===== config.mk =====
export PLATFORM = ihp-sg13g2
export DESIGN_NAME = gpio_irq_subunit29
export DESIGN_NICKNAME = d
export VERILOG_FILES = /design/src/rtl/gpio_irq_pkg29.sv /design/src/rtl/gpio_pin_filter29.sv /design/src/rtl/gpio_irq_subunit29.sv
export SDC_FILE = /design/constraint.sdc
export NUM_CORES = 1
export LEC_CHECK = 0
export BUFFER_PORTS_ARGS = -buffer_cell sg13g2_buf_4
export CELL_PAD_IN_SITES_DETAIL_PLACEMENT = 0
export CELL_PAD_IN_SITES_GLOBAL_PLACEMENT = 2
export CORE_UTILIZATION = 42
export CTS_CLUSTER_DIAMETER = 30
export DETAILED_ROUTE_END_ITERATION = 8
export GPL_ROUTABILITY_DRIVEN = 0
export PLACE_DENSITY = 0.93
export RECOVER_POWER = 25
export SKIP_LAST_GASP = 1
export SLEW_MARGIN = 40
export SYNTH_ARGS = -nofsm -noshare
export SYNTH_HDL_FRONTEND = slang
export SYNTH_SLANG_ARGS = --single-unit

===== constraint.sdc =====
create_clock -name pclk29 -period 1.5 [get_ports pclk29]
set_clock_uncertainty 0.15 [all_clocks]
set_input_delay 0.15 -clock pclk29 [delete_from_list [all_inputs] [get_ports pclk29]]
set_output_delay 0.15 -clock pclk29 [all_outputs]
set_load 0.02 [all_outputs]

===== src/rtl/gpio_irq_pkg29.sv =====
// Shared constants for the GPIO interrupt sub-unit: register map and reset values.
package gpio_irq_pkg29;

  localparam int unsigned MAX_WIDTH = 32;

  // Register byte addresses
  localparam int unsigned A_DIR    = 'h04;
  localparam int unsigned A_OE     = 'h08;
  localparam int unsigned A_OUT    = 'h0C;
  localparam int unsigned A_IN     = 'h10;
  localparam int unsigned A_TYPE   = 'h14;
  localparam int unsigned A_POL    = 'h18;
  localparam int unsigned A_BOTH   = 'h1C;
  localparam int unsigned A_STATUS = 'h20;
  localparam int unsigned A_MASK   = 'h24;
  localparam int unsigned A_DBLIM  = 'h28;
  localparam int unsigned A_OUTSET = 'h2C;
  localparam int unsigned A_OUTCLR = 'h30;

  // Reset values, sliced down to WIDTH / DB_W by the users
  localparam logic [MAX_WIDTH-1:0] REG_RST   = '0;
  localparam logic [MAX_WIDTH-1:0] DBLIM_RST = '0;

endpackage


===== src/rtl/gpio_pin_filter29.sv =====
// One pin's input path: synchroniser, debounce filter, delayed copy and event detect.
module gpio_pin_filter29 #(
  parameter int unsigned SYNC_STAGES = 2,
  parameter int unsigned DB_W        = 8
) (
  input  logic            i_clk,
  input  logic            i_rst_n,
  input  logic            i_pin,
  input  logic [DB_W-1:0] i_dblim,
  input  logic            i_type,
  input  logic            i_pol,
  input  logic            i_both,
  output logic            o_f,
  output logic            o_event
);

  logic [SYNC_STAGES-1:0] r_sync;
  logic [DB_W-1:0]        r_cnt;
  logic                   r_f;
  logic                   r_fq;
  logic                   w_sy;
  logic                   w_rise;
  logic                   w_fall;

  assign w_sy = r_sync[SYNC_STAGES-1];

  // Synchronise the pad, debounce it into f and keep a one-cycle-old copy of f
  always_ff @(posedge i_clk) begin
    if (!i_rst_n) begin
      r_sync <= '0;
      r_cnt  <= '0;
      r_f    <= 1'b0;
      r_fq   <= 1'b0;
    end else begin
      r_sync <= {r_sync[SYNC_STAGES-2:0], i_pin};
      r_fq   <= r_f;
      if (w_sy == r_f) begin
        r_cnt <= '0;
      end else if (r_cnt < i_dblim) begin
        r_cnt <= r_cnt + 1'b1;
      end else begin
        // also commits if DBLIM was lowered below the running count
        r_f   <= w_sy;
        r_cnt <= '0;
      end
    end
  end

  assign w_rise = r_f & ~r_fq;
  assign w_fall = ~r_f & r_fq;

  // Select level or edge event according to the pin's configuration
  always_comb begin
    if (i_type) begin
      o_event = (r_f == i_pol);
    end else if (i_both) begin
      o_event = w_rise | w_fall;
    end else begin
      o_event = i_pol ? w_rise : w_fall;
    end
  end

  assign o_f = r_f;

endmodule


===== src/rtl/gpio_irq_subunit29.sv =====
// GPIO bank: register file, read mux, STATUS/interrupt logic and per-pin filters.
module gpio_irq_subunit29
  import gpio_irq_pkg29::*;
#(
  parameter int unsigned WIDTH       = 16,
  parameter int unsigned ADDR_W      = 6,
  parameter int unsigned SYNC_STAGES = 2,
  parameter int unsigned DB_W        = 8
) (
  input  logic              pclk29,
  input  logic              n_reset29,
  input  logic              read,
  input  logic              write,
  input  logic [ADDR_W-1:0] addr,
  input  logic [WIDTH-1:0]  wdata29,
  input  logic [WIDTH-1:0]  pin_in29,
  input  logic [WIDTH-1:0]  tri_state_enable29,
  output logic [WIDTH-1:0]  rdata29,
  output logic [WIDTH-1:0]  pin_out29,
  output logic [WIDTH-1:0]  pin_oe_n29,
  output logic [WIDTH-1:0]  interrupt29,
  output logic              irq_any29
);

  localparam logic [ADDR_W-1:0] L_DIR    = ADDR_W'(A_DIR);
  localparam logic [ADDR_W-1:0] L_OE     = ADDR_W'(A_OE);
  localparam logic [ADDR_W-1:0] L_OUT    = ADDR_W'(A_OUT);
  localparam logic [ADDR_W-1:0] L_IN     = ADDR_W'(A_IN);
  localparam logic [ADDR_W-1:0] L_TYPE   = ADDR_W'(A_TYPE);
  localparam logic [ADDR_W-1:0] L_POL    = ADDR_W'(A_POL);
  localparam logic [ADDR_W-1:0] L_BOTH   = ADDR_W'(A_BOTH);
  localparam logic [ADDR_W-1:0] L_STATUS = ADDR_W'(A_STATUS);
  localparam logic [ADDR_W-1:0] L_MASK   = ADDR_W'(A_MASK);
  localparam logic [ADDR_W-1:0] L_DBLIM  = ADDR_W'(A_DBLIM);
  localparam logic [ADDR_W-1:0] L_OUTSET = ADDR_W'(A_OUTSET);
  localparam logic [ADDR_W-1:0] L_OUTCLR = ADDR_W'(A_OUTCLR);
  localparam int unsigned       CW       = (WIDTH < DB_W) ? WIDTH : DB_W;

  logic [WIDTH-1:0] r_dir;
  logic [WIDTH-1:0] r_oe;
  logic [WIDTH-1:0] r_out;
  logic [WIDTH-1:0] r_type;
  logic [WIDTH-1:0] r_pol;
  logic [WIDTH-1:0] r_both;
  logic [WIDTH-1:0] r_status;
  logic [WIDTH-1:0] r_mask;
  logic [DB_W-1:0]  r_dblim;
  logic [WIDTH-1:0] r_rdata;

  logic [WIDTH-1:0] w_f;
  logic [WIDTH-1:0] w_event;
  logic [WIDTH-1:0] w_w1c;
  logic [WIDTH-1:0] w_dblim_rd;
  logic [WIDTH-1:0] w_rd_mux;

  for (genvar g = 0; g < WIDTH; g++) begin : g_pin
    gpio_pin_filter29 #(
      .SYNC_STAGES(SYNC_STAGES),
      .DB_W       (DB_W)
    ) u_filter (
      .i_clk  (pclk29),
      .i_rst_n(n_reset29),
      .i_pin  (pin_in29[g]),
      .i_dblim(r_dblim),
      .i_type (r_type[g]),
      .i_pol  (r_pol[g]),
      .i_both (r_both[g]),
      .o_f    (w_f[g]),
      .o_event(w_event[g])
    );
  end

  assign w_w1c = (write && (addr == L_STATUS)) ? wdata29 : '0;

  // Zero-extend or truncate DBLIM to the bus width for readback
  always_comb begin
    w_dblim_rd = '0;
    for (int unsigned i = 0; i < CW; i++) begin
      w_dblim_rd[i] = r_dblim[i];
    end
  end

  // Read mux; write-only and unmapped addresses return the filtered inputs
  always_comb begin
    w_rd_mux = w_f;
    case (addr)
      L_DIR:    w_rd_mux = r_dir;
      L_OE:     w_rd_mux = r_oe;
      L_OUT:    w_rd_mux = r_out;
      L_IN:     w_rd_mux = w_f;
      L_TYPE:   w_rd_mux = r_type;
      L_POL:    w_rd_mux = r_pol;
      L_BOTH:   w_rd_mux = r_both;
      L_STATUS: w_rd_mux = r_status;
      L_MASK:   w_rd_mux = r_mask;
      L_DBLIM:  w_rd_mux = w_dblim_rd;
      default:  w_rd_mux = w_f;
    endcase
  end

  // Register writes, STATUS accumulation and registered read data
  always_ff @(posedge pclk29) begin
    if (!n_reset29) begin
      r_dir    <= REG_RST[WIDTH-1:0];
      r_oe     <= REG_RST[WIDTH-1:0];
      r_out    <= REG_RST[WIDTH-1:0];
      r_type   <= REG_RST[WIDTH-1:0];
      r_pol    <= REG_RST[WIDTH-1:0];
      r_both   <= REG_RST[WIDTH-1:0];
      r_status <= REG_RST[WIDTH-1:0];
      r_mask   <= REG_RST[WIDTH-1:0];
      r_dblim  <= DBLIM_RST[DB_W-1:0];
      r_rdata  <= '0;
    end else begin
      r_rdata  <= read ? w_rd_mux : '0;
      // set has priority over the write-1-to-clear
      r_status <= (r_status & ~w_w1c) | (w_event & r_dir);
      if (write) begin
        case (addr)
          L_DIR:    r_dir   <= wdata29;
          L_OE:     r_oe    <= wdata29;
          L_OUT:    r_out   <= wdata29;
          L_TYPE:   r_type  <= wdata29;
          L_POL:    r_pol   <= wdata29;
          L_BOTH:   r_both  <= wdata29;
          L_MASK:   r_mask  <= wdata29;
          L_DBLIM:  r_dblim <= DB_W'(wdata29);
          L_OUTSET: r_out   <= r_out | wdata29;
          L_OUTCLR: r_out   <= r_out & ~wdata29;
          default:  ;
        endcase
      end
    end
  end

  assign rdata29     = r_rdata;
  assign pin_out29   = r_out;
  assign pin_oe_n29  = ~(r_oe & ~r_dir) | tri_state_enable29;
  assign interrupt29 = r_status & r_mask;
  assign irq_any29   = |interrupt29;

endmodule

===== ihp-sg13g2_excerpts/config.mk =====
# Some lines of ihp-sg13g2/config.mk
# A value set with ?= is a default, which the design's own settings replace.
export DONT_USE_CELLS += \
sg13g2_lgcp_1 \
sg13g2_sighold \
sg13g2_slgcp_1 \
sg13g2_dfrbp_2
export IO_PLACER_V ?= Metal2
export IO_PLACER_H ?= Metal3
export CORE_MARGIN ?= 17.5
export PLACE_DENSITY ?= 0.65
export MIN_ROUTING_LAYER    ?= Metal2
export MAX_ROUTING_LAYER    ?= Metal5

===== ihp-sg13g2_excerpts/tech.lef =====
# Some lines of ihp-sg13g2/lef/sg13g2_tech.lef
LAYER Metal1
  TYPE ROUTING ;
  DIRECTION HORIZONTAL ;
  PITCH 0.42 ;
  WIDTH 0.16 ;
END Metal1
LAYER Metal2
  TYPE ROUTING ;
  DIRECTION VERTICAL ;
  PITCH 0.48 ;
  WIDTH 0.20 ;
END Metal2
LAYER Metal3
  TYPE ROUTING ;
  DIRECTION HORIZONTAL ;
  PITCH 0.42 ;
  WIDTH 0.20 ;
END Metal3
LAYER Metal4
  TYPE ROUTING ;
  DIRECTION VERTICAL ;
  PITCH 0.48 ;
  WIDTH 0.20 ;
END Metal4
LAYER Metal5
  TYPE ROUTING ;
  DIRECTION HORIZONTAL ;
  PITCH 0.42 ;
  WIDTH 0.20 ;
END Metal5
# Some lines of ihp-sg13g2/lef/sg13g2_stdcell.lef
SITE CoreSite
  CLASS CORE ;
  SIZE 0.48 BY 3.78 ;
END CoreSite

===== ihp-sg13g2_excerpts/setRC.tcl =====
# Some lines of ihp-sg13g2/setRC.tcl
# kohm/um and pF/um, for estimates until the routed wires are extracted.
set_layer_rc -layer Metal2 -resistance 2.53519E-03 -capacitance 1.69121E-04
set_layer_rc -layer Metal3 -resistance 1.54329E-03 -capacitance 1.82832E-04
set_layer_rc -layer Metal4 -resistance 6.31424E-04 -capacitance 1.66454E-04
set_layer_rc -layer Metal5 -resistance 6.84051E-04 -capacitance 8.57431E-05
set_wire_rc -signal -resistance 2.07259E-03 -capacitance 1.73072E-04
set_wire_rc -clock -resistance 2.48603E-03 -capacitance 1.44812E-04

===== ihp-sg13g2_excerpts/cells.lib =====
/* Excerpt of the cell library that the flow read, with its values unchanged. It holds, for a
   selection of cell families, the type with the most total area after synthesis of run 1. It also
   covers part of the worst setup path after layout of run 1. Delay tables are given for some arcs
   of that path, cut to the rows and columns near its slews and loads. Further tables are examples,
   with their first few index points only. Other cells, attributes and tables are omitted. */
/* ihp-sg13g2/lib/sg13g2_stdcell_typ_1p20V_25C.lib */
library (sg13g2_stdcell_typ_1p20V_25C) {
  delay_model : table_lookup;
  capacitive_load_unit (1,pf);
  leakage_power_unit : "1pW";
  time_unit : "1ns";
  voltage_unit : "1V";
  input_threshold_pct_fall : 50;
  input_threshold_pct_rise : 50;
  nom_temperature : 25;
  nom_voltage : 1.2;
  output_threshold_pct_fall : 50;
  output_threshold_pct_rise : 50;
  slew_lower_threshold_pct_fall : 20;
  slew_lower_threshold_pct_rise : 20;
  slew_upper_threshold_pct_fall : 80;
  slew_upper_threshold_pct_rise : 80;
  operating_conditions (sg13g2_stdcell_typ_1p20V_25C) {
    process : 1;
    temperature : 25;
    voltage : 1.2;
  }
  power_lut_template (POWER_7x7ds1) {
    variable_1 : input_transition_time;
    variable_2 : total_output_net_capacitance;
  }
  lu_table_template (TIMING_DELAY_7x7ds1) {
    variable_1 : input_net_transition;
    variable_2 : total_output_net_capacitance;
  }
  power_lut_template (passive_POWER_7x1ds1) {
    variable_1 : input_transition_time;
  }
  cell (sg13g2_a21oi_1) {
    area : 9.072;
    cell_leakage_power : 114.477;
    pin (Y) {
      direction : "output";
      function : "!((A1*A2)+B1)";
      max_capacitance : 0.3;
      timing () {
        related_pin : "A2";
        timing_sense : negative_unate;
        timing_type : combinational;
        cell_fall (TIMING_DELAY_7x7ds1) {
          index_1 ("0.0186, 0.0966");
          index_2 ("0.001, 0.0234, 0.039");
          values ( \
            "0.0437264, 0.138243, 0.202253", \
            "0.0725252, 0.175583, 0.240124" \
          );
        }
      }
    }
    pin (A1) {
      direction : "input";
      capacitance : 0.00301392;
    }
    pin (A2) {
      direction : "input";
      capacitance : 0.00304949;
    }
    pin (B1) {
      direction : "input";
      capacitance : 0.00287829;
    }
  }
  cell (sg13g2_buf_8) {
    area : 23.5872;
    cell_leakage_power : 692.69;
    pin (X) {
      direction : "output";
      function : "A";
      max_capacitance : 2.4;
      internal_power () {
        related_pin : "A";
        rise_power (POWER_7x7ds1) {
          index_1 ("0.0186, 0.0966");
          index_2 ("0.001, 0.1872");
          values ( \
            "0.036906, 0.0411269", \
            "0.036179, 0.0390997" \
          );
        }
      }
    }
    pin (A) {
      direction : "input";
      capacitance : 0.00856578;
    }
  }
  cell (sg13g2_dfrbpq_1) {
    area : 48.9888;
    cell_leakage_power : 510.516;
    pin (Q) {
      direction : "output";
      function : "IQ";
      max_capacitance : 0.3;
    }
    pin (CLK) {
      direction : "input";
      capacitance : 0.00276968;
      internal_power () {
        rise_power (passive_POWER_7x1ds1) {
          index_1 ("0.0186, 0.0966");
          values ( \
            "0.0110468, 0.0106605" \
          );
        }
      }
    }
    pin (D) {
      direction : "input";
      capacitance : 0.00141962;
    }
    pin (RESET_B) {
      direction : "input";
      capacitance : 0.00508666;
    }
    ff (IQ,IQN) {
      clear : "RESET_B'";
      clocked_on : "CLK";
      next_state : "D";
    }
  }
  cell (sg13g2_dlygate4sd3_1) {
    area : 16.3296;
    pin (X) {
      direction : "output";
      function : "A";
      max_capacitance : 0.3;
      timing () {
        related_pin : "A";
        timing_sense : positive_unate;
        timing_type : combinational;
        cell_rise (TIMING_DELAY_7x7ds1) {
          index_1 ("0.0186, 0.0966, 0.174");
          index_2 ("0.001, 0.0234, 0.039");
          values ( \
            "0.345051, 0.422955, 0.467798", \
            "0.385669, 0.463611, 0.508373", \
            "0.415674, 0.493533, 0.53849" \
          );
        }
      }
    }
    pin (A) {
      direction : "input";
      capacitance : 0.00150175;
    }
  }
  cell (sg13g2_nand2_1) {
    area : 7.2576;
    pin (Y) {
      direction : "output";
      function : "!(A*B)";
      max_capacitance : 0.3;
      timing () {
        related_pin : "A";
        timing_sense : negative_unate;
        timing_type : combinational;
        cell_fall (TIMING_DELAY_7x7ds1) {
          index_1 ("0.0186, 0.0966, 0.174");
          index_2 ("0.0234, 0.039, 0.0648");
          values ( \
            "0.124142, 0.187883, 0.29313", \
            "0.165599, 0.230177, 0.335584", \
            "0.201198, 0.27019, 0.377409" \
          );
        }
      }
      timing () {
        related_pin : "B";
        timing_sense : negative_unate;
        timing_type : combinational;
        cell_rise (TIMING_DELAY_7x7ds1) {
          index_1 ("0.0186, 0.0966");
          index_2 ("0.001, 0.0234");
          values ( \
            "0.0264791, 0.090237", \
            "0.0522366, 0.133473" \
          );
        }
      }
    }
    pin (A) {
      direction : "input";
      capacitance : 0.00288593;
    }
    pin (B) {
      direction : "input";
      capacitance : 0.00297812;
    }
  }
  cell (sg13g2_nand3_1) {
    area : 9.072;
    cell_leakage_power : 87.1848;
    pin (Y) {
      direction : "output";
      function : "!(A*B*C)";
      max_capacitance : 0.3;
    }
    pin (A) {
      direction : "input";
      capacitance : 0.00287977;
    }
    pin (B) {
      direction : "input";
      capacitance : 0.00300949;
    }
    pin (C) {
      direction : "input";
      capacitance : 0.00297917;
    }
  }
  cell (sg13g2_nor3_1) {
    area : 9.072;
    cell_leakage_power : 95.0841;
    pin (Y) {
      direction : "output";
      function : "!(A+B+C)";
      max_capacitance : 0.3;
    }
    pin (A) {
      direction : "input";
      capacitance : 0.00301098;
    }
    pin (B) {
      direction : "input";
      capacitance : 0.00302226;
    }
    pin (C) {
      direction : "input";
      capacitance : 0.00289876;
    }
  }
}

# Cells and area after synthesis of run 1, for the excerpt's cell types

Instances and area:

| library cell     | count | total area (sq um) |
|---|---|---|
| dfrbpq_1         | 344   | 16852.1 |
| buf_8            | 77    | 1816.2 |
| nand3_1          | 186   | 1687.4 |
| a21oi_1          | 166   | 1506.0 |
| nand2_1          | 203   | 1473.3 |
| nor3_1           | 139   | 1261.0 |
| other types (32) | 1119  | 12021.1 |
| total            | 2234  | 36617.1 |

# Worst setup path after layout of run 1, arc by arc

Loads are pin plus wire capacitance. Wire resistance can move a delay away from a plain table lookup.

Kind: input-to-reg
Input arrival: 0.1500 ns

Arcs:

| library cell  | pins  | edges      | input wire delay (ns) | slew at the input (ns) | fanout | output load (pF) | cell delay (ns) | output arrival (ns) |
|---|---|---|---|---|---|---|---|---|
| dlygate4sd3_1 | A->X  | rise->rise | 0.0000                | 0.0000                 | 1      | 0.0026           | 0.3410          | 0.4910 |
| buf_1         | A->X  | rise->rise | 0.0000                | 0.0332                 | 6      | 0.0387           | 0.1636          | 0.6546 |
| buf_1         | A->X  | rise->rise | 0.0014                | 0.1629                 | 8      | 0.0460           | 0.2299          | 0.8859 |
| buf_1         | A->X  | rise->rise | 0.0015                | 0.1925                 | 4      | 0.0201           | 0.1646          | 1.0520 |
| nand2_1       | A->Y  | rise->fall | 0.0002                | 0.0913                 | 5      | 0.0278           | 0.1809          | 1.2331 |
| buf_2         | A->X  | fall->fall | 0.0003                | 0.1676                 | 8      | 0.0374           | 0.1697          | 1.4031 |
| nand2_1       | B->Y  | fall->rise | 0.0012                | 0.0726                 | 1      | 0.0050           | 0.0578          | 1.4621 |
| a21oi_1       | A2->Y | rise->fall | 0.0001                | 0.0430                 | 1      | 0.0046           | 0.0682          | 1.5304 |

Arrival time: 1.5304 ns
Data required time: 1.5570 ns
Path slack: 0.0266 ns

==> summary.md, run 1 <==
| Metric | Value |
|---|---|
| Dpl hpwl | 57,330 um |
| Buf/Inv on CP | 5 |
| Place WS | 0.03494 ns |
| Cell breakdown of the critical path | dlygate4sd3_1 > buf_1 > buf_1 > buf_1 > nand2_1 > buf_2 > nand2_1 > a21oi_1 |
| Setup slack on the worst flop-to-flop path | 0.06 ns |
| Synth area leader | dfrbpq_1 |
| Sort of element at the start of the critical path | input pin |
| Cell count after synthesis | 2,234 |
| Data arrival time at the worst-slack endpoint | 1.53 ns |
| Wire length of the first global-routing pass | 116,700 um |
| Vias in the first global route | 16,800 |
| Final routed wirelength across all metal layers | 75,620 um |
| CP Capture Type | flop |
| Well tap count | 0 |
| Total Die Area | 109,100 um2 |
| Min Clock Period, post-route | 1.473 ns |
| Number of buffers created by CTS | 119 |
| CTS clk-pin slew, worst paths | 0.02 ns |
| Proportion of layout cells with a drive suffix above 1 | 14.18% |
| Insertion delay to the later sink of the worst-skew pair | 0.34 ns |
| Largest registers in the final layout | g_pin.u_filter.r_cnt: 128 flops, g_pin.u_filter.r_sync: 32 flops |
| Crit-path most repeated cell | buf_1 |
| Dominant combinational cell family by area after synthesis | simple AND/OR/NAND/NOR gates |
| Synthesized-area fraction occupied by ao, oa, aoi and oai cells | 9.887% |
| Final worst setup slack | 0.02661 ns |
| Required time at the endpoint of the critical path | 1.56 ns |
| Antenna violations before repair | 0 |
| Number of standard-cell rows in the floorplan | 77 |
| Final Instance Count excl. Fillers | 2,920 |
| Metal4 routed wirelength | 3328 um |
| GRT Resource Usage Total | 9.030% |
| Worst min-delay path class | input pin to flop |
| Status | finished with violations |
| Height of the die | 330.3 um |
| Worst path max stage delay | 0.34 ns |
| Remaining global-route overflow | 0 |
| Capturing instance or port of the critical path | r_mask[15]$_SDFFE_PN0P_ |
| Terminus of the critical flop-to-flop path | g_pin[1].u_filter.r_cnt[3]$_SDFF_PP0_ |
| Number of synthesized register bits | 344 |
| CP Max Fanout | 8 |
| DRT Metal2 WL | 39,290 um |
| Total power | 31.18 mW |
| Slowest library cell on the worst path | dlygate4sd3_1 |
| Slew of the pin with the lowest slew margin | 0.2813 ns |
| Number of design rule violations left after detail routing | 0 |
| Number of placed instances, taps included | 2,648 |
| Most common library cells after synthesis | 344 x dfrbpq_1, 203 x nand2_1, 186 x nand3_1, 166 x a21oi_1, 153 x nand2b_1 |
| Startpoint of the lowest-slack register-to-register path | r_dblim[4]$_SDFFE_PN0P_ |
| Critical path startpoint | write |
| Primary FF master, synth | dfrbpq_1 |
| Max reg flops | 128 |
| Final routed wire length divided by cell count | 25.90 um |
| Initial detailed-routing violation count | 1,068 |
| Final Cycle Share | 98.23% |
| Clock tree from TritonCTS | built |
| Simple-gate share of the synthesized area | 25.02% |
| Total leakage power | 2811 nW |
| Root buf cell | buf_16 |
| Count of buffers from port buffering | 122 |
| Launch instance of the worst min-delay path | addr[4] |
| Count of different cell masters after synthesis | 38 |
| Number of top-level pins | 123 |
| Fmax achieved | 678.7 MHz |
| Layout-stage area growth over the synthesis result | 26.49% |
| Synth Area per Inst | 16.39 um2 |
| Area of the mapped netlist | 36,620 um2 |
| CP top delay family | buffers and inverters |
| Largest net degree at the start of global routing | 17 |
| Multiplexer fraction of the synthesized cell area | 1.001% |
| Number of synthesis warnings | 1 |
| Placement-stage cell area | 39,080 um2 |
| Max-Slew Margin vs Limit | 88.78% |
| Instance count on the critical path | 8 |
| Area inside the core boundary | 85,780 um2 |
| Clk buf depth | 3 |
| Unrepaired setup endpoints after global routing | yes |
| Max Cap Violations | 0 |
| Filler cell count | 4,648 |
| Metal3 wirelength from detailed routing | 32,950 um |
| Most common cell in the netlist | dfrbpq_1 |
| Critical path class | input pin to flop |
| Leading cell types by total area after synthesis | dfrbpq_1 46%, buf_8 5.0%, nand3_1 4.6% |
| Initial cell density of the core | 42.69% |
| Failing checks | max-fanout violations |
| H-tree depth | 4 |
| Cell area after layout | 46,320 um2 |
| Depth of the worst register-to-register path | 9 |
| XOR/XNOR Fraction of Synth Area | 5.748% |
| Post-detailed-route via-to-cell ratio | 5.733 |
| Total power divided by cell area | 673.2 nW/um2 |
| TritonRoute pass-1 iters | 5 |
| Pins over their fanout limit | 1 |
| Max Slew Vio Count | 0 |
| Antenna viol nets, final | 0 |
| Proportion of netlist area held by the largest area contributor | 46.02% |
| Final setup violating endpoints | 0 |
| Sequential fraction of the synthesis area | 46.02% |
| Sink count of the clock tree | 344 |
| Horizontal die dimension | 330.3 um |
| Net count, final | 2,896 |
| Antenna Cells | 0 |
| Largest voltage drop on the vdd net | 26.29 mV |
| Register ranked first by flip-flop count | g_pin.u_filter.r_cnt |
| Total number of vias | 16,740 |
| Endpoints failing hold | 0 |
[cell families (layout without fill, tap and decap cells)]
group | after synthesis | in the layout
XOR/XNOR | 145 | 145
multiplexers | 20 | 20
AO/OA/AOI/OAI | 367 | 367
other | 1 | 344
AND/OR/NAND/NOR | 1013 | 1013
flip-flops | 344 | 344
buffers and inverters | 344 | 687
[timing repair]
action	in CTS	in global routing
hold buffers	35	0
setup buffers	7	27
resized for setup	14	30
pin swaps	8	18
setup endpoints to repair	1	64
hold endpoints to repair	86	0
[worst min path at each step]
stage,slack (ns),depth (start not counted),end
detailed placement,0.11,1,g_pin[5].u_filter.r_sync[1]$_SDFF_PN0_
floorplan,0.09,1,g_pin[0].u_filter.r_sync[0]$_SDFF_PN0_
CTS,0.02,5,pin_out29[7]$_SDFFE_PN0P_
finish,0.1,5,pin_out29[7]$_SDFFE_PN0P_
global placement,0.10,1,g_pin[13].u_filter.r_sync[1]$_SDFF_PN0_
global route,0.06,5,pin_out29[7]$_SDFFE_PN0P_
[metal layers]
metal	vias up	GRT usage (%)	part of all wire (%)
Metal4	4	0.3457	4.4
Metal5	-	0	0.074
Metal1	8700	-	-
Metal2	7534	22.15	52
Metal3	503	14.36	44
[worst register-to-register path, delay by kind of cell, from the launching register on]
kind / cells / stage delay, ns
buf+inv: 4 / 0.44
simple gates: 3 / 0.27
flops: 1 / 0.26
compound gates: 2 / 0.19
[area by class of cell]
cell class                 instances  area (um2)  share of cell area, %
multi-input combinational       1545       15290                  33.00
clock buffer                     144        6205                  13.40
sequential                       344       16880                  36.43
inverter                          49       272.2                 0.5875
clock inverter                    59       435.5                 0.9401
tie                              344        2497                  5.390
timing repair buffer             435        4748                  10.25
[metrics by stage]
stage | hold WS [ns] | TNS [ns] | util [%]
final | 0.09695 | 0 | 54.00
after global routing | 0.06210 | -0.08342 | 54.00
after CTS | 0.01927 | 0 | 54.06
after detailed placement | 0.1051 | 0 | 45.55
after global placement | 0.1040 | 0 | 45.55
after floorplan | 0.09128 | 0 | -
[where the power goes]
group / internal, mW / switching, mW / total (mW)
combinational: 0.283 / 0.435 / 0.719
sequential: 12.5 / 0.0474 / 12.6
clock: 13.3 / 4.54 / 17.9
[cells in the final DEF (no fill, tap or decap), types with 3 or more instances in the layout]
cell / synthesis / final
nand2b_2: 1 / 4
o21ai_1: 92 / 92
buf_16: 10 / 129
inv_1: 47 / 64
a21oi_1: 166 / 166
inv_2: 2 / 33
nor2b_2: 4 / 3
buf_8: 77 / 43
and2_2: 0 / 9
nor2_2: 3 / 7
a221oi_1: 22 / 22
or2_1: 14 / 14
inv_4: 0 / 11
nand3_1: 186 / 186
nand4_1: 4 / 4
and3_1: 30 / 30
a22oi_1: 78 / 78
a21o_1: 9 / 9
dfrbpq_1: 344 / 331
and4_1: 30 / 30
nor2_1: 56 / 52
tiehi: 1 / 344
xor2_1: 86 / 86
nand3b_1: 12 / 12
nor3_2: 4 / 4
nor3_1: 139 / 139
nor2b_1: 74 / 75
dlygate4sd3_1: 0 / 35
buf_2: 79 / 50
dfrbpq_2: 0 / 13
nand2_1: 203 / 206
xnor2_1: 59 / 59
nor4_2: 4 / 4
buf_1: 86 / 222
and2_1: 90 / 81
buf_4: 42 / 100
nand2b_1: 153 / 150
mux2_1: 18 / 18
No activity file was read; power rests on OpenSTA's default activity.
==> run 2: changes to the inputs <==
- CAP_MARGIN: unset -> 40
- CORE_ASPECT_RATIO: unset -> 1.25
==> run 2 against run 1 <==
Against the previous run:
- the run ends with max-fanout violations, negative setup slack unresolved
- count of clock-buffer cells in the layout down 8
- clock power shrank 7%
- design area down 1.1%
- via count decreased by 2.7%
- utilization is 0.50 points lower
- critical endpoint is now pin_out29[7]$_SDFFE_PN0P_
==> summary.md, run 2 (same netlist as run 1, synthesis figures left out) <==
| Metric | Value |
|---|---|
| Status | finished with violations |
| Failing checks | max-fanout violations, negative setup slack |
| Insertion delay to the later sink of the worst-skew pair | 0.33 ns |
| Net load switching power | 4.792 mW |
| Min Clock Period, post-route | 1.535 ns |
| Root buf cell | buf_16 |
| H-tree depth | 4 |
| Number of design rule violations left after detail routing | 0 |
| Max Cap Violations | 0 |
| Proportion of layout cells with a drive suffix above 1 | 13.74% |
| Internal Power | 25.12 mW |
| Vias in the first global route | 16,490 |
| TritonRoute pass-1 iters | 4 |
| Largest net degree at the start of global routing | 17 |
| Register ranked first by flip-flop count | g_pin.u_filter.r_cnt |
| Comb power frac | 2.4% |
| Antenna violations before repair | 0 |
| Final routed wire length divided by cell count | 25.03 um |
| Worst min-delay path class | input pin to flop |
| Endpoints failing hold | 0 |
| Share of power burned in the clock network | 55.6% |
| Largest voltage drop on the vdd net | 9.506 mV |
| Critical path class | input pin to flop |
| Initial cell density of the core | 42.75% |
| Final-layout worst hold slack | 0.08868 ns |
| CP Capture Type | flop |
| Antenna viol nets, final | 0 |
| Slew of the pin with the lowest slew margin | 0.3839 ns |
| Well tap count | 0 |
| Largest registers in the final layout | g_pin.u_filter.r_cnt: 128 flops, g_pin.u_filter.r_sync: 32 flops |
| Max-Slew Margin vs Limit | 84.69% |
| GRT Resource Usage Total | 8.679% |
| Switching share of total power | 16.02% |
| Clk buf depth | 3 |
| Max reg flops | 128 |
| Final setup violating endpoints | 2 |
| Number of standard-cell rows in the floorplan | 86 |
| Clock tree from TritonCTS | built |
| Total Die Area | 109,200 um2 |
| Most common library cell in the layout ignoring fill and taps | tiehi |
| Count of buffers from port buffering | 122 |
| CTS clk-pin slew, worst paths | 0.02 ns |
| Total number of vias | 16,300 |
| Initial detailed-routing violation count | 796 |
| Horizontal die dimension | 299.1 um |
| Final Cycle Share | 102.3% |
| Fmax achieved | 651.5 MHz |
| Area inside the core boundary | 85,670 um2 |
| Net count, final | 2,883 |
| Total leakage power | 2818 nW |
| Final routed wirelength across all metal layers | 72,520 um |
| Final worst setup slack | -0.03483 ns |
| Required time at the endpoint of the critical path | 1.56 ns |
| Wire length of the first global-routing pass | 113,700 um |
| Reg power frac | 42.0% |
| Setup slack on the worst flop-to-flop path | 0.09 ns |
| Pins over their fanout limit | 1 |
| Height of the die | 365.1 um |
| Remaining global-route overflow | 0 |
| Highest-count cells in the layout ignoring fill and taps | 344 x tiehi, 329 x dfrbpq_1, 214 x buf_1 |
| Sink count of the clock tree | 344 |
| Number of top-level pins | 123 |
| Unrepaired setup endpoints after global routing | yes |
| Place WS | -0.04631 ns |
| Max Slew Vio Count | 0 |
| Number of buffers created by CTS | 111 |
| Data arrival time at the worst-slack endpoint | 1.59 ns |
| CP Max Fanout | 6 |
| Dpl hpwl | 55,600 um |
| Post-detailed-route via-to-cell ratio | 5.625 |
| Antenna Cells | 0 |
| Total power divided by cell area | 652.6 nW/um2 |
| Sort of element at the start of the critical path | input pin |
| Layout-stage area growth over the synthesis result | 25.15% |
## run 2: cell types whose count changed in the layout (fill, tap and decap cells not counted), sizes merged
cell         change
buf             -17
inv             -10
dlygate4sd3      +3
dlygate4sd2      +1
## run 2: final cells by class
type	instances	area (um2)
tie cells	344	2497
clock inverters	49	346.6
multi-input cells	1545	15310
flip-flops and latches	344	16880
inverters	49	270.3
fillers	4675	39830
repair buffers	430	4797
clock buffers	136	5734
## run 2: stage by stage
step,instances,area (um2),total power [mW],util [%],setup TNS [ns]
after floorplan,2577,39110,13.12,-,0
after global placement,2651,39120,13.29,45.66,-0.06421
after detailed placement,2651,39120,13.30,45.66,-0.05343
after CTS,2885,45960,29.98,53.65,0
after global routing,2897,45830,30.52,53.50,-0.1058
final,2897,45830,29.91,53.50,-0.03940
## run 2: power by group through the flow
| stage | Combinational (mW) | Clock, mW | Sequential (mW) |
|---|---|---|---|
| 2_1_floorplan | 0.485 | 0 | 12.6 |
| 3_3_place_gp | 0.635 | 0 | 12.7 |
| 3_5_place_dp | 0.643 | 0 | 12.7 |
| 4_1_cts | 0.706 | 16.7 | 12.6 |
| 5_1_grt | 0.797 | 17.1 | 12.6 |
| 6_report | 0.717 | 16.6 | 12.6 |
## run 2: worst max-delay path: stages
cell and delay, ns:
dlygate4sd3_1 0.34, buf_1 0.12, buf_2 0.16, nand4_1 0.27
o21ai_1 0.16, dlygate4sd3_1 0.40
## run 2: path summary, 6_finish.rpt
path / start / endpoint / cells past startpoint
min: read / rdata29[14]$_SDFF_PN0_ / 3
max: write / pin_out29[7]$_SDFFE_PN0P_ / 6
max reg2reg: r_dblim[1]$_SDFFE_PN0P_ / g_pin[5].u_filter.o_f$_SDFFE_PN0P_ / 8
min reg2reg: g_pin[8].u_filter.r_sync[0]$_SDFF_PN0_ / g_pin[8].u_filter.r_sync[1]$_SDFF_PN0_ / 1
## run 2: repair_timing
| action | in CTS | in global routing |
|---|---|---|
| resized for setup | 27 | 21 |
| pin swaps | 12 | 14 |
| endpoints found under the hold margin | 75 | 0 |
| setup buffers | 11 | 12 |
| endpoints found under the setup margin | 1 | 86 |
| hold buffers | 38 | 0 |
## run 2: per-layer routing
layer   GRT usage, %  vias to the layer above  wire [um]
Metal5             0                        -          0
Metal4             0                        0       1921
Metal3         13.52                      314      31160
Metal1             -                     8677          -
Metal2         22.01                     7305      39440
==> run 3: changes to the inputs <==
- PLACE_DENSITY: 0.93 -> 0.82
==> run 3 against run 2 <==
Against the previous run:
- critical endpoint is now r_oe[3]$_SDFFE_PN0P_
- utilization is 0.37 points higher
- register-to-register slack hardly changed
- maximum frequency increased by 4.1%
- global-route usage increased by 0.20 points
- the flow finishes with violations (max-fanout violations)
- non-clock buffer count is 19 lower
==> summary.md, run 3 (same netlist as run 1, synthesis figures left out) <==
| Metric | Value |
|---|---|
| Worst path max stage delay | 0.27 ns |
| Largest net degree at the start of global routing | 17 |
| Endpoints failing hold | 0 |
| CTS clk-pin slew, worst paths | 0.02 ns |
| Initial detailed-routing violation count | 684 |
| Placement-stage cell area | 39,030 um2 |
| Max reg flops | 128 |
| Critical path class | input pin to flop |
| Largest voltage drop on the vdd net | 12.41 mV |
| Max-Slew Margin vs Limit | 88.86% |
| Insertion delay to the later sink of the worst-skew pair | 0.33 ns |
| Most common library cell in the layout ignoring fill and taps | tiehi |
| Layout-stage area growth over the synthesis result | 26.02% |
| Layer carrying the most global-route usage | Metal2 |
| Slowest library cell on the worst path | nor2b_1 |
| Number of design rule violations left after detail routing | 0 |
| Highest-count cells in the layout ignoring fill and taps | 344 x tiehi, 331 x dfrbpq_1, 203 x nand2_1 |
| GRT Resource Usage Total | 8.878% |
| Sink count of the clock tree | 344 |
| Failing checks | max-fanout violations |
| Final worst setup slack | 0.02546 ns |
| Grt Metal4 use | 0.08192% |
| Largest registers in the final layout | g_pin.u_filter.r_cnt: 128 flops, g_pin.u_filter.r_sync: 32 flops |
| Status | finished with violations |
| Total number of vias | 16,110 |
| Sort of element at the start of the critical path | input pin |
| Min Clock Period, post-route | 1.475 ns |
| Total Die Area | 109,200 um2 |
| Proportion of layout cells with a drive suffix above 1 | 14.17% |
| Height of the die | 365.1 um |
| Post-detailed-route via-to-cell ratio | 5.568 |
| Cell area after layout | 46,150 um2 |
| Crit-path most repeated cell | buf_1 |
| Final routed wire length divided by cell count | 25.46 um |
| Antenna Cells | 0 |
| Startpoint of the lowest-slack register-to-register path | r_dblim[1]$_SDFFE_PN0P_ |
| Horizontal die dimension | 299.1 um |
| Setup slack on the worst flop-to-flop path | 0.08 ns |
| Place WS | -0.04454 ns |
| Slew of the pin with the lowest slew margin | 0.2794 ns |
| Final Cycle Share | 98.30% |
| Depth of the worst register-to-register path | 8 |
| Initial cell density of the core | 42.75% |
| Net count, final | 2,871 |
| Wire length of the first global-routing pass | 114,700 um |
| Number of buffers created by CTS | 118 |
| Required time at the endpoint of the critical path | 1.55 ns |
| Dpl hpwl | 56,780 um |
| Unrepaired setup endpoints after global routing | yes |
| Final setup violating endpoints | 0 |
| CP Max Fanout | 8 |
| Register ranked first by flip-flop count | g_pin.u_filter.r_cnt |
| Number of standard-cell rows in the floorplan | 86 |
| Data arrival time at the worst-slack endpoint | 1.53 ns |
| Clk buf depth | 3 |
| Endpoint of the worst hold-timing path | rdata29[7]$_SDFF_PN0_ |
| Hold Path Cell Cnt | 3 |
| Fmax achieved | 678.2 MHz |
| Root buf cell | buf_16 |
| Total power | 30.97 mW |
| CP Capture Type | flop |
| Final routed wirelength across all metal layers | 73,650 um |
| Clock tree from TritonCTS | built |
| Count of buffers from port buffering | 122 |
| Total leakage power | 2806 nW |
| Terminus of the critical flop-to-flop path | g_pin[11].u_filter.o_f$_SDFFE_PN0P_ |
| TritonRoute pass-1 iters | 5 |
| Vias in the first global route | 16,640 |
| Filler cell count | 4,698 |
| Cell breakdown of the critical path | buf_1 > nor2b_1 > and3_1 > buf_1 > buf_1 > nand2_1 > buf_1 > nand2_1 > a21oi_1 |
| H-tree depth | 4 |
| Max Cap Violations | 0 |
| Pins over their fanout limit | 1 |
| Metal2 capacity usage during global routing | 21.87% |
| Launch instance of the worst min-delay path | n_reset29 |
| Remaining global-route overflow | 0 |
| Total power divided by cell area | 671.0 nW/um2 |
| Metal3 global-route usage | 14.28% |
| Antenna viol nets, final | 0 |
| Worst min-delay path class | input pin to flop |
| Number of top-level pins | 123 |
| Well tap count | 0 |
| Max Slew Vio Count | 0 |
| Area inside the core boundary | 85,670 um2 |
| Antenna violations before repair | 0 |
## run 3: cell count changes in the layout (fill, tap and decap cells not counted), sizes merged
| cell | before | now |
|---|---|---|
| buf | 527 | 512 |
| inv | 98 | 108 |
| dlygate4sd3 | 38 | 40 |
| dlygate4sd2 | 1 | 0 |
## run 3: layout make-up
cell class	count	area, um2	share of cell area, %
tie	344	2497	5.410
clock buffer	141	6134	13.29
clock inverter	59	404.6	0.8767
multi-input combinational	1545	15300	33.14
sequential	344	16880	36.57
inverter	49	270.3	0.5858
timing repair buffer	411	4672	10.12
## run 3: worst max-delay path by stage
stage / endpoint / startpoint / cells past startpoint / slack [ns]
CTS: irq_any29 / r_mask[7]$_SDFFE_PN0P_ / 6 / -0.02
floorplan: g_pin[12].u_filter.o_f$_SDFFE_PN0P_ / r_dblim[1]$_SDFFE_PN0P_ / 8 / 0.18
global placement: g_pin[8].u_filter.r_cnt[3]$_SDFF_PP0_ / r_dblim[1]$_SDFFE_PN0P_ / 7 / 0.02
global route: irq_any29 / r_status[3]$_SDFF_PN0_ / 6 / -0.03
finish: r_oe[3]$_SDFFE_PN0P_ / addr[3] / 9 / 0.03
detailed placement: g_pin[8].u_filter.r_cnt[2]$_SDFF_PP0_ / r_dblim[1]$_SDFFE_PN0P_ / 7 / -0.04
## run 3: worst max-delay path: cells and delay by family
kind                   cells  cell delay, ns
AO/OA/AOI/OAI              1            0.08
buffers and inverters      4            0.65
AND/OR/NAND/NOR            4            0.64
## run 3: through the flow
stage / hold WS [ns] / cells / util (%) / setup TNS (ns)
after floorplan: 0.09128 / 2577 / - / 0
after global routing: 0.03532 / 2893 / 53.87 / -0.05915
after detailed placement: 0.1045 / 2641 / 45.56 / -0.2837
final: 0.05314 / 2893 / 53.87 / 0
after global placement: 0.1003 / 2641 / 45.56 / 0
after CTS: 0.006251 / 2885 / 54.01 / -0.02041
## run 3: layer usage
layer / up-vias / routed length, um
Metal2: 7203 / 39340
Metal3: 250 / 32610
Metal5: - / 11
Metal4: 2 / 1683
Metal1: 8652 / -
## run 3: power breakdown
group	internal, mW	total [mW]	switching [mW]
sequential	12.5	12.6	0.0435
combinational	0.286	0.721	0.434
clock	13.2	17.7	4.49
## run 3: timing repair
item | 4_1_cts | 5_1_grt
endpoints found under the setup margin | 11 | 87
hold endpoints to repair | 99 | 0
setup buffers | 4 | 9
gates resized for setup | 10 | 26
hold buffers | 40 | 0
pin swaps | 6 | 13
